**src/rtl/cgia_pkg.sv**
```systemverilog
// Shared definitions for the pixel shifter control path: depth encodings,
// sequencer state type and the pixels-per-word helper.
package cgia_pkg;

  // Depth encodings as presented on mode_i.
  localparam logic [1:0] BPP1 = 2'd0;
  localparam logic [1:0] BPP2 = 2'd1;
  localparam logic [1:0] BPP4 = 2'd2;
  localparam logic [1:0] BPP8 = 2'd3;

  // Sequencer states.
  typedef enum logic [1:0] {
    StIdle,
    StFetch,
    StPrime,
    StRun
  } seq_state_e;

  // Pixels per word minus one: the reload value of the pixel counter.
  function automatic logic [3:0] ppw_minus1(input logic [1:0] mode);
    logic [3:0] r;
    case (mode)
      BPP1:    r = 4'd15;
      BPP2:    r = 4'd7;
      BPP4:    r = 4'd3;
      default: r = 4'd1;
    endcase
    return r;
  endfunction

endpackage

```
**src/rtl/shift_word_buffer.sv**
```systemverilog
// One-entry hold register between the prefetch FIFO and the shifter load path.
// Flush beats push, push beats pop: a word popped from the FIFO in the same dot
// that the current hold contents are loaded replaces them at the edge.
module shift_word_buffer
  import cgia_pkg::*;
(
  input  logic        clk_i,
  input  logic        rst_i,
  input  logic        push_i,
  input  logic        pop_i,
  input  logic        flush_i,
  input  logic [15:0] data_i,
  output logic [15:0] data_o,
  output logic        full_o
);

  logic        full_q, full_d;
  logic [15:0] data_q, data_d;

  // Next-state of the hold slot.
  always_comb begin
    full_d = full_q;
    data_d = data_q;
    if (flush_i) begin
      full_d = 1'b0;
    end else if (push_i) begin
      full_d = 1'b1;
      data_d = data_i;
    end else if (pop_i) begin
      full_d = 1'b0;
    end
  end

  // Hold slot registers.
  always_ff @(posedge clk_i or posedge rst_i) begin
    if (rst_i) begin
      full_q <= 1'b0;
      data_q <= 16'h0000;
    end else begin
      full_q <= full_d;
      data_q <= data_d;
    end
  end

  assign data_o = data_q;
  assign full_o = full_q;

endmodule

```
**src/rtl/shift_sequencer.sv**
```systemverilog
// Upstream control stage of the pixel shifter: pulls words from the line
// prefetch FIFO through a one-deep hold buffer and drives load / depth strobes.
// Optional build macro SHIFT_SEQ_UNDERRUN_EN adds the underrun_o flag and
// underrun_cnt_o counter ports.
module shift_sequencer
  import cgia_pkg::*;
#(
  parameter int unsigned WORD_CNT_W = 8
) (
  input  logic                  dotclk_i,
  input  logic                  reset_i,
  input  logic                  line_start_i,
  input  logic [1:0]            mode_i,
  input  logic [WORD_CNT_W-1:0] words_i,
  input  logic [15:0]           fifo_dat_i,
  input  logic                  fifo_valid_i,
  output logic                  fifo_pop_o,
  output logic [15:0]           dat_o,
  output logic                  load_o,
  output logic                  shift1_o,
  output logic                  shift2_o,
  output logic                  shift4_o,
  output logic                  shift8_o,
  output logic                  busy_o
`ifdef SHIFT_SEQ_UNDERRUN_EN
  ,
  output logic                  underrun_o,
  output logic [7:0]            underrun_cnt_o
`endif
);

  seq_state_e            state_q, state_d;
  logic [1:0]            mode_q, mode_d;
  logic [WORD_CNT_W-1:0] words_left_q, words_left_d;
  logic [3:0]            pix_cnt_q, pix_cnt_d;

  logic        buf_push, buf_pop, buf_flush, buf_full;
  logic [15:0] buf_data;

  shift_word_buffer u_hold (
    .clk_i   (dotclk_i),
    .rst_i   (reset_i),
    .push_i  (buf_push),
    .pop_i   (buf_pop),
    .flush_i (buf_flush),
    .data_i  (fifo_dat_i),
    .data_o  (buf_data),
    .full_o  (buf_full)
  );

  // FSM next-state, counters, FIFO pop and load decisions.
  // words_left counts words not yet loaded; a refill is allowed only while that
  // count (after this dot's load) is non-zero and the hold slot is empty, so
  // pops per span never exceed the latched word count.
  always_comb begin
    state_d      = state_q;
    mode_d       = mode_q;
    words_left_d = words_left_q;
    pix_cnt_d    = pix_cnt_q;
    load_o       = 1'b0;
    fifo_pop_o   = 1'b0;
    buf_push     = 1'b0;
    buf_pop      = 1'b0;
    buf_flush    = 1'b0;

    unique case (state_q)
      StIdle: begin
        if (line_start_i && (words_i != '0)) begin
          state_d      = StFetch;
          mode_d       = mode_i;
          words_left_d = words_i;
          pix_cnt_d    = '0;
        end
      end
      StFetch: begin
        if (fifo_valid_i) begin
          fifo_pop_o = 1'b1;
          buf_push   = 1'b1;
          state_d    = StPrime;
        end
      end
      StPrime: begin
        load_o       = 1'b1;
        buf_pop      = 1'b1;
        words_left_d = words_left_q - WORD_CNT_W'(1);
        pix_cnt_d    = ppw_minus1(mode_q);
        state_d      = StRun;
      end
      StRun: begin
        if (pix_cnt_q == 4'd0) begin
          if (words_left_q != '0) begin
            load_o       = 1'b1;
            buf_pop      = 1'b1;
            words_left_d = words_left_q - WORD_CNT_W'(1);
            pix_cnt_d    = ppw_minus1(mode_q);
          end else begin
            state_d = StIdle;
          end
        end else begin
          pix_cnt_d = pix_cnt_q - 4'd1;
        end
        if (!buf_full && fifo_valid_i && (words_left_d != '0)) begin
          fifo_pop_o = 1'b1;
          buf_push   = 1'b1;
        end
      end
      default: state_d = StIdle;
    endcase

    // Restart while busy: drop the hold word and any load/pop of this dot so
    // nothing from the abandoned span reaches the shifter. A zero-length
    // restart simply ends the span.
    if (line_start_i && (state_q != StIdle)) begin
      load_o     = 1'b0;
      fifo_pop_o = 1'b0;
      buf_push   = 1'b0;
      buf_pop    = 1'b0;
      buf_flush  = 1'b1;
      pix_cnt_d  = '0;
      if (words_i != '0) begin
        state_d      = StFetch;
        mode_d       = mode_i;
        words_left_d = words_i;
      end else begin
        state_d      = StIdle;
        words_left_d = '0;
      end
    end
  end

  // State and counter registers.
  always_ff @(posedge dotclk_i or posedge reset_i) begin
    if (reset_i) begin
      state_q      <= StIdle;
      mode_q       <= BPP1;
      words_left_q <= '0;
      pix_cnt_q    <= '0;
    end else begin
      state_q      <= state_d;
      mode_q       <= mode_d;
      words_left_q <= words_left_d;
      pix_cnt_q    <= pix_cnt_d;
    end
  end

  // Shifter data and depth strobes; an empty hold at load time shifts in zeros.
  always_comb begin
    dat_o    = (load_o && buf_full) ? buf_data : 16'h0000;
    shift1_o = (state_q == StRun) && (mode_q == BPP1);
    shift2_o = (state_q == StRun) && (mode_q == BPP2);
    shift4_o = (state_q == StRun) && (mode_q == BPP4);
    shift8_o = (state_q == StRun) && (mode_q == BPP8);
    busy_o   = (state_q != StIdle);
  end

`ifdef SHIFT_SEQ_UNDERRUN_EN
  logic       underrun_evt;
  logic       underrun_q, underrun_d;
  logic [7:0] ur_cnt_q, ur_cnt_d;

  assign underrun_evt = load_o & ~buf_full;

  // Sticky underrun flag and saturating count, cleared on every line start.
  always_comb begin
    underrun_d = underrun_q;
    ur_cnt_d   = ur_cnt_q;
    if (line_start_i) begin
      underrun_d = 1'b0;
      ur_cnt_d   = 8'd0;
    end else if (underrun_evt) begin
      underrun_d = 1'b1;
      if (ur_cnt_q != 8'hFF) begin
        ur_cnt_d = ur_cnt_q + 8'd1;
      end
    end
  end

  // Underrun statistics registers.
  always_ff @(posedge dotclk_i or posedge reset_i) begin
    if (reset_i) begin
      underrun_q <= 1'b0;
      ur_cnt_q   <= 8'd0;
    end else begin
      underrun_q <= underrun_d;
      ur_cnt_q   <= ur_cnt_d;
    end
  end

  assign underrun_o     = underrun_q;
  assign underrun_cnt_o = ur_cnt_q;
`endif

endmodule

```
**config.mk**
```make
export PLATFORM = asap7
export DESIGN_NAME = shift_sequencer
export DESIGN_NICKNAME = d
export VERILOG_FILES = /design/src/rtl/cgia_pkg.sv /design/src/rtl/shift_word_buffer.sv /design/src/rtl/shift_sequencer.sv
export SDC_FILE = /design/constraint.sdc
export NUM_CORES = 1
export LEC_CHECK = 0
export ABC_AREA = 0
export BUFFER_PORTS_ARGS = -buffer_cell BUFx2_ASAP7_75t_R
export CAP_MARGIN = 20
export CORE_ASPECT_RATIO = 1.5
export CORE_MARGIN = 2.5
export CORE_UTILIZATION = 45
export CORNER = TC
export CTS_BUF_LIST = BUFx8_ASAP7_75t_R
export DETAILED_ROUTE_END_ITERATION = 8
export GPL_ROUTABILITY_DRIVEN = 1
export GPL_TIMING_DRIVEN = 0
export PLACE_DENSITY = 0.74
export SETUP_SLACK_MARGIN = 50.0
export SYNTH_ARGS = -nofsm -noshare
export SYNTH_HDL_FRONTEND = slang
export SYNTH_SLANG_ARGS = --single-unit
export TNS_END_PERCENT = 5
```
**constraint.sdc**
```tcl
# times in ps, capacitances in fF
create_clock -name dotclk_i -period 610 [get_ports dotclk_i]
set_input_delay 30.5 -clock dotclk_i [delete_from_list [all_inputs] [get_ports dotclk_i]]
set_output_delay 30.5 -clock dotclk_i [all_outputs]
set_load 1 [all_outputs]
```
==> results of run 1 <==
flip-flops by register name (all words and copies together), names as in the netlist:
| name | flops |
|---|---|
| mode_q | 2 |
| pix_cnt_q | 4 |
| state_q | 2 |
| u_hold.data_o | 16 |
| u_hold.full_o | 1 |
| words_left_q | 8 |
cell usage in the layout, fill, tap and decap left out, types with 2 or more instances in the layout:
cell / n
BUFx8: 5
NOR2x1: 24
AOI21x1: 7
AND2x2: 9
AOI211x1: 4
OA21x2: 31
AO221x1: 17
BUFx3: 4
AND3x1: 6
AO22x1: 3
NAND3x1: 2
OR3x1: 6
BUFx2: 62
AND4x1: 3
TIEHIx1: 33
DFFASRHQNx1: 33
OA211x2: 7
BUFx4f: 3
AND3x2: 2
AND5x1: 3
BUFx6f: 4
OR4x1: 4
INVx1: 34
INVx2: 2
XNOR2x2: 3
OR2x2: 4
AO21x1: 17
OAI21x1: 6
NAND2x1: 13
critical path, stage by stage (launching register included):
cell and delay (ps):
DFFASRHQNx1 77, AND4x2 49, BUFx6f 25, AND3x2 37, AOI211x1 13, OR5x1 53
BUFx6f 23, AOI22x1 39, BUFx6f 35, INVx1 9, BUFx2 19
layer usage:
layer  vias up  routed length (um)
M4          38                  72
M7           -                   0
M6           0                   0
M1        1081                   -
M2        1544                 289
M5           0                  45
M3         182                 433
logic make-up (layout without fill, tap and decap cells):
group                  count (synthesis)  count (layout)  share of synthesized area
flip-flops                            33              33                      0.358
AO/OA/AOI/OAI                         96              96                      0.318
other                                  1              33                    0.00125
buffers and inverters                 55             114                      0.101
XOR/XNOR                               3               3                     0.0138
AND/OR/NAND/NOR                       78              78                      0.208
power groups by stage:
stage / clock network, W / logic, W / registers, W
2_1_floorplan: 0 / 0.0000776 / 0.0000881
3_3_place_gp: 0 / 0.0000891 / 0.0000893
3_5_place_dp: 0 / 0.0000900 / 0.0000896
4_1_cts: 0.0000535 / 0.0000903 / 0.0000884
5_1_grt: 0.0000554 / 0.0000950 / 0.0000893
6_report: 0.0000531 / 0.0000908 / 0.0000884
layout make-up:
type                            instances  area [um2]  share of cell area
Buffer                                 22        2.08              0.0481
Clock buffer                            5       0.875              0.0202
Clock inverter                          3       0.160             0.00370
Inverter                               33        1.44              0.0333
Multi-Input combinational cell        177        18.8               0.435
Sequential cell                        33        12.5               0.289
Tap cell                               78        2.27              0.0525
Tie cell                               33        1.44              0.0333
Timing Repair Buffer                   51        3.72              0.0858
worst paths after layout:
path                                                start                             to  slack (ps)  cells after the start
worst max register to register   pix_cnt_q[1]$_DFFE_PP0P_   u_hold.data_o[0]$_DFFE_PP0P_         216                      9
min in group asynchronous                         reset_i            mode_q[0]$_DFF_PP0_          53                      2
worst max-delay path             pix_cnt_q[1]$_DFFE_PP0P_                     fifo_pop_o         150                     10
worst min register to register  u_hold.full_o$_DFFE_PP0P_      u_hold.full_o$_DFFE_PP0P_          76                      2
max in group asynchronous                         reset_i  u_hold.data_o[15]$_DFFE_PP0P_         510                      2
worst min-delay path                        fifo_dat_i[3]   u_hold.data_o[3]$_DFFE_PP0P_           6                      2
metrics by stage:
stage | power (W) | setup WS [ps] | instance area (um2) | util | hold WS (ps)
2_1_floorplan | 0.000166 | 245 | 36.3 | - | 39.6
3_3_place_gp | 0.000178 | 202 | 42.3 | 0.564 | 57.7
3_5_place_dp | 0.000180 | 202 | 42.3 | 0.564 | 57.9
4_1_cts | 0.000232 | 149 | 43.3 | 0.578 | 5.15
5_1_grt | 0.000240 | 136 | 43.3 | 0.578 | 4.25
6_report | 0.000232 | 150 | 43.3 | 0.578 | 5.70
==> results.md, run 1 <==
* Status: completed
* Sw Pwr at 0.0000806 W
* Cts hold-fix bufs at 0
* Worst hold path class: in -> reg
* Worst-margin pin slew at 282 ps
* Max clock buf depth at 2
* Sequential element share of the synthesized area at 0.358
* CTS-repair resized insts at 0
* Period utilisation layout at 0.755
* Worst-Skew Late Latency at 48 ps
* Final worst path period need at 460 ps
* Clk_skew at 2.07 ps
* Crit path kind: reg -> out
* Internal power at 0.000152 W
* Synth Cell Area at 34.9 um2
* Max Clock Freq at 2170 MHz
* Drt wl/cell at 1.93 um
* Top cells by instance count after synthesis: DFFASRHQNx1, INVx1, OA21x2
* Top_reg_cell synth: DFFASRHQNx1
* Post-synth cell types at 33
* Starting Density at 0.465
* DRT iter0 DRCs at 134
* Critical path fanouts, max at 10
* Final Max Slew Viols at 0
* Sequential power share at 0.381
* Row count at 39
* Setup TNS at 0 ps
* DR vias at 2,845
* Endpoint class of the critical path: output pin
* DR DRC count at 0
* CTS root buf: BUFx8
* Post-Syn Instances at 266
* Die H at 15.8 um
* Remaining Overflow, GRT at 0
* Dpl cells at 427
* Pleak at 30.7 nW
* Core area at 75.1 um2
* Drt pass-1 iters at 4
* Yosys top cell by area: DFFASRHQNx1
* First-pass GRT wire length at 1320 um
* Gr usage total at 0.0526
* Final hold vios at 0
* Post-CTS Setup Inserts at 0
* CP startpoint kind: register
* DIE AREA at 192 um2
* Combinational Power Share at 0.391
* Async set or reset register ratio after synthesis at 1.00
* Final setup fails at 0
* Maximum vdd drop at 1.48 mV
* Max_slew headroom at 0.118
* Routed WL at 841 um
* Port-buffer cells at 51
* Mean Syn Cell Area at 0.131 um2
* Clock network fraction of total power at 0.229
* Chip Width at 12.2 um
* I/O pin count at 53
* Number of global-route vias before repair at 2,588
* CP required at 580 ps
* P&R area growth vs syn at 24.1%
* Switching part of the total at 0.347
* Fillers at 429
* Synth top area share at 0.358
* Detail Placement HPWL at 668 um
* Worst-path clk slew at 15 ps
* Non-filler instance count after layout at 435
* Ant diodes at 0
* CTS buffer count at 5
* Largest net degree at the start of global routing at 34
* Ys Warns at 1
* Layout cell share with drive strength beyond 1 at 0.387
* Top cells by area, synth: DFFASRHQNx1, OA21x2, AO221x1
* CTS tree: built
* Routability cong. at 0.553
* M4 usage at 0.0193
* CTS H-tree lvls at 2
* Antenna violation net count after detailed routing at 0
* Via-per-instance ratio at 6.54
* Power per standard cell area at 5360 nW/um2
* Num Clock Sinks at 33
* Crit path DAT at 430 ps
* FF+latch count, synth at 33
* RSZ-0062 raised after global routing: no
* GRT Max-Usage Layer: M3
* Max-Cap Viols at 0
* M3 Use GR at 0.113
* GR Layer Usage M2 at 0.101
* Final #Nets at 386
(Power assumes the default switching activity.)
==> run 2: changes to the inputs <==
- PLACE_DENSITY: 0.74 -> 0.77
- clock period: 610 -> 420 ps (I/O delays scaled with it)
==> results.md, run 2 (synthesis gave the netlist of run 1 again) <==
* Status: completed
* Endpoint class of the critical path: output pin
* Crit path kind: reg -> out
* Max clock buf depth at 2
* RSZ-0062 raised after global routing: yes
* CTS buffer count at 5
* Worst hold path class: in -> reg
* Final hold vios at 0
* I/O pin count at 53
* Remaining Overflow, GRT at 0
* Final worst path period need at 393 ps
* Worst-path clk slew at 14 ps
* CTS H-tree lvls at 2
* Placed cell area at 42.3 um2
* R2R Setup Slk at 42 ps
* Max reg flops at 16
* DR vias at 2,892
* Max_slew headroom at 0.131
* Layout cell share with drive strength beyond 1 at 0.435
* Commonest non-fill, non-tap cells in the layout: BUFx2, INVx1, DFFASRHQNx1, TIEHIx1, OA21x2
* Period utilisation layout at 0.935
* M4 WL at 59 um
* Antenna violation net count after detailed routing at 0
* Routed WL at 875 um
* R2R Path End: u_hold.data_o[3]$_DFFE_PP0P_
* Die H at 15.8 um
* Worst-Skew Late Latency at 47 ps
* WHS at 1.85 ps
* P&R area growth vs syn at 31.5%
* CTS root buf: BUFx8
* M2 WL at 283 um
* Row count at 39
* Chip Width at 12.2 um
* Max Clock Freq at 2550 MHz
* Starting Density at 0.465
* Hold Crit Start: fifo_valid_i
* CP required at 399 ps
* Worst-case reg-to-reg path depth at 11
* Detail Placement HPWL at 669 um
* DR DRC count at 0
* Hold Path Cell Cnt at 3
* CP startpoint kind: register
* Final setup fails at 0
* M3 WL post-DR at 469 um
* Crit path DAT at 372 ps
* Maximum vdd drop at 2.08 mV
* WHS Endpoint: state_q[1]$_DFFE_PP0P_
* Reg-to-reg critical path startpoint: words_left_q[2]$_DFFE_PP0P_
* Core area at 75.1 um2
* Most common cell after layout, fill and taps aside: BUFx2
* Pleak at 33.8 nW
* Fin util at 0.612
* Routability cong. at 0.549
* Setup TNS at 0 ps
* Ant diodes at 0
* Number of global-route vias before repair at 2,819
* Gr usage total at 0.0549
* Worst-margin pin slew at 278 ps
* Largest net degree at the start of global routing at 34
* Clk_skew at 1.87 ps
* Drt pass-1 iters at 4
* Post-route cell area at 45.9 um2
* DRT iter0 DRCs at 52
* CTS tree: built
* Port-buffer cells at 51
* Via-per-instance ratio at 6.26
* Final Max Slew Viols at 0
* Critical path fanouts, max at 5
* Final #Nets at 414
* DIE AREA at 192 um2
* Drt wl/cell at 1.89 um
* Power per standard cell area at 7680 nW/um2
* Max-Cap Viols at 0
* Num Clock Sinks at 33
* First-pass GRT wire length at 1370 um
[run 2: cell count changes in the layout (fill, tap and decap cells not counted), sizes merged]
cell / before / now
INV: 36 / 34
BUF: 78 / 107
[run 2: where the power goes]
part	switching, W	internal (W)	total (W)	leakage, nW
logic	0.0000699	0.0000753	0.000145	26.3
registers	0.0000159	0.000111	0.000127	6.00
clock network	0.0000319	0.0000488	0.0000807	1.46
[run 2: area by class of cell]
| class | count | area, um2 |
|---|---|---|
| clock buffers | 6 | 1.05 |
| repair buffers | 79 | 5.90 |
| multi-input cells | 177 | 19.1 |
| plain buffers | 22 | 2.13 |
| tie cells | 33 | 1.44 |
| inverters | 33 | 1.46 |
| fillers | 426 | 29.1 |
| well taps | 78 | 2.27 |
| clock inverters | 1 | 0.0437 |
| flip-flops and latches | 33 | 12.5 |
[run 2: worst max-delay path by stage]
| stage | startpoint | end | slack, ps | depth (start not counted) |
|---|---|---|---|---|
| final | pix_cnt_q[0]$_DFFE_PP0P_ | fifo_pop_o | 27 | 11 |
| after detailed placement | pix_cnt_q[1]$_DFFE_PP0P_ | fifo_pop_o | 22 | 10 |
| after floorplan | pix_cnt_q[1]$_DFFE_PP0P_ | u_hold.data_o[0]$_DFFE_PP0P_ | 56 | 9 |
| after CTS | pix_cnt_q[0]$_DFFE_PP0P_ | fifo_pop_o | 27 | 11 |
| after global placement | pix_cnt_q[1]$_DFFE_PP0P_ | fifo_pop_o | 22 | 10 |
| after global routing | pix_cnt_q[0]$_DFFE_PP0P_ | fifo_pop_o | 17 | 11 |
[run 2: what timing repair did]
item / 4_1_cts / 5_1_grt
hold buffers: 18 / 0
setup endpoints to repair: 28 / 21
setup buffers: 9 / 0
resized for setup: 6 / 0
pin swaps: 3 / 0
cloned: 1 / 0
endpoints found under the hold margin: 19 / 0
[run 2: critical path, cell delays in order, from the launching register on]
cell,delay [ps]
DFFASRHQNx1,58
BUFx6f,20
AND4x2,39
BUFx6f,23
AND4x1,32
AOI211x1,13
OR5x1,54
BUFx6f,21
AOI22x1,18
BUFx6f,23
INVx2,5
BUFx3,16
[run 2: through the flow]
stage | worst slack [ps] | cells | power [W]
5_1_grt | 17.3 | 462 | 0.000366
4_1_cts | 27.4 | 462 | 0.000354
3_3_place_gp | 21.6 | 427 | 0.000259
3_5_place_dp | 22.0 | 427 | 0.000261
2_1_floorplan | 55.7 | 298 | 0.000241
6_report | 27.3 | 462 | 0.000353
[run 2: per-layer routing]
layer,up-vias,track usage,part of all wire
M7,-,0,0
M5,0,0.0281,0.070
M1,1136,-,-
M4,40,0.0185,0.067
M2,1576,0.0955,0.32
M3,140,0.124,0.54
M6,0,0,0
==> run 3: changes to the inputs <==
- SETUP_SLACK_MARGIN: 50.0 -> 20.0
==> results.md, run 3 (synthesis gave the netlist of run 1 again) <==
* Period utilisation layout at 0.939
* CTS tree: built
* DRT iter0 DRCs at 62
* Worst-margin pin slew at 278 ps
* Fin util at 0.613
* Via-per-instance ratio at 6.34
* Max clock buf depth at 2
* DR DRC count at 0
* Commonest non-fill, non-tap cells in the layout: BUFx2, INVx1, DFFASRHQNx1, TIEHIx1, OA21x2
* Non-filler instance count after layout at 463
* Most common cell after layout, fill and taps aside: BUFx2
* Core area at 75.1 um2
* Status: completed
* M3 WL post-DR at 474 um
* Fillers at 422
* Max Clock Freq at 2540 MHz
* Dpl cells at 427
* Routability cong. at 0.549
* Maximum vdd drop at 2.09 mV
* Detail Placement HPWL at 669 um
* Layout cell share with drive strength beyond 1 at 0.436
* Endpoint class of the critical path: output pin
* Area occupied by multi-input gates at 19.1 um2
* Port-buffer cells at 51
* R2R Setup Slk at 46 ps
* Chip Width at 12.2 um
* Num Clock Sinks at 33
* CP startpoint kind: register
* Power per standard cell area at 7680 nW/um2
* Worst-case reg-to-reg path depth at 10
* Starting Density at 0.465
* Fin worst setup slack at 25.6 ps
* Pre-CTS WS at 22.0 ps
* Drt pass-1 iters at 2
* Reg area at 12.5 um2
* Antenna violation net count after detailed routing at 0
* Worst-path clk slew at 14 ps
* Ant diodes at 0
* Final Max Slew Viols at 0
* First-pass GRT wire length at 1360 um
* RSZ-0062 raised after global routing: yes
* Die H at 15.8 um
* DIE AREA at 192 um2
* Worst hold path class: in -> reg
* P&R area growth vs syn at 31.7%
* CTS buffer count at 5
* Crit path DAT at 373 ps
* M4 WL at 58 um
* Largest net degree at the start of global routing at 34
* Final setup fails at 0
* I/O pin count at 53
* Drt wl/cell at 1.90 um
* Number of global-route vias before repair at 2,809
* Final #Nets at 415
* Max_slew headroom at 0.132
* WHS at 1.71 ps
* Critical path fanouts, max at 9
* Worst-Skew Late Latency at 47 ps
* Crit path kind: reg -> out
* CP required at 399 ps
* Routed WL at 878 um
* Clk_skew at 1.96 ps
* Final hold vios at 0
* Worst Setup EP: fifo_pop_o
* DR vias at 2,936
* Hold Crit Start: fifo_valid_i
* CTS H-tree lvls at 2
* Row count at 39
* R2R Path End: u_hold.data_o[3]$_DFFE_PP0P_
* Worst setup path start: words_left_q[0]$_DFFE_PP0P_
* Max reg flops at 16
* CTS root buf: BUFx8
* Pleak at 33.9 nW
* Gr usage total at 0.0548
* Setup TNS at 0 ps
* Final worst path period need at 394 ps
* M2 WL at 285 um
* Max-Cap Viols at 0
* Reg-to-reg critical path startpoint: words_left_q[0]$_DFFE_PP0P_
* Remaining Overflow, GRT at 0
run 3: cell count changes in the layout (fill, tap and decap cells not counted):
cell    change
BUFx4f      +1
BUFx6f      -1
BUFx3       +1
run 3: worst max-delay path, stage by stage (launching register included):
cell and delay (ps):
DFFASRHQNx1 59, BUFx4f 29, AND3x2 28, OA211x2 41, OR3x1 29, OR5x1 51
BUFx6f 22, AOI22x1 19, BUFx6f 23, INVx2 5, BUFx3 16
run 3: worst min-delay path by stage:
stage                                         endpoint  slack [ps]  cells past startpoint
after floorplan                 state_q[1]$_DFFE_PP0P_          30                      2
after global placement    u_hold.data_o[0]$_DFFE_PP0P_          48                      2
after detailed placement  u_hold.data_o[0]$_DFFE_PP0P_          48                      2
after CTS                       state_q[1]$_DFFE_PP0P_           1                      3
after global routing            state_q[1]$_DFFE_PP0P_           2                      3
final                           state_q[1]$_DFFE_PP0P_           2                      3
run 3: metal layers:
| metal | part of all wire | global-route usage |
|---|---|---|
| M2 | 0.32 | 0.0961 |
| M3 | 0.54 | 0.123 |
| M4 | 0.066 | 0.0185 |
| M5 | 0.068 | 0.0273 |
| M6 | 0 | 0 |
| M7 | 0 | 0 |
run 3: what timing repair did:
item	CTS	global route
endpoints found under the hold margin	19	0
setup buffers	8	2
resized for setup	3	2
hold buffers	18	0
pin swaps	1	3
gates cloned	1	0
setup endpoints to repair	11	1
run 3: power by group:
part	internal (W)	total, W	switching, W
Clock	0.0000488	0.0000811	0.0000323
Combinational	0.0000750	0.000145	0.0000701
Sequential	0.000111	0.000127	0.0000158
run 3: layout make-up:
type,count,share of cell area
tie cells,33,0.0314
well taps,78,0.0495
plain buffers,22,0.0457
flip-flops and latches,33,0.272
inverters,33,0.0317
repair buffers,80,0.130
clock buffers,6,0.0228
clock inverters,1,0.000951
multi-input cells,177,0.416
run 3: stage by stage:
step                power, W  cell area, um2
finish              0.000353            46.0
global route        0.000366            46.0
CTS                 0.000353            45.8
detailed placement  0.000261            42.3
global placement    0.000259            42.3
floorplan           0.000241            36.3
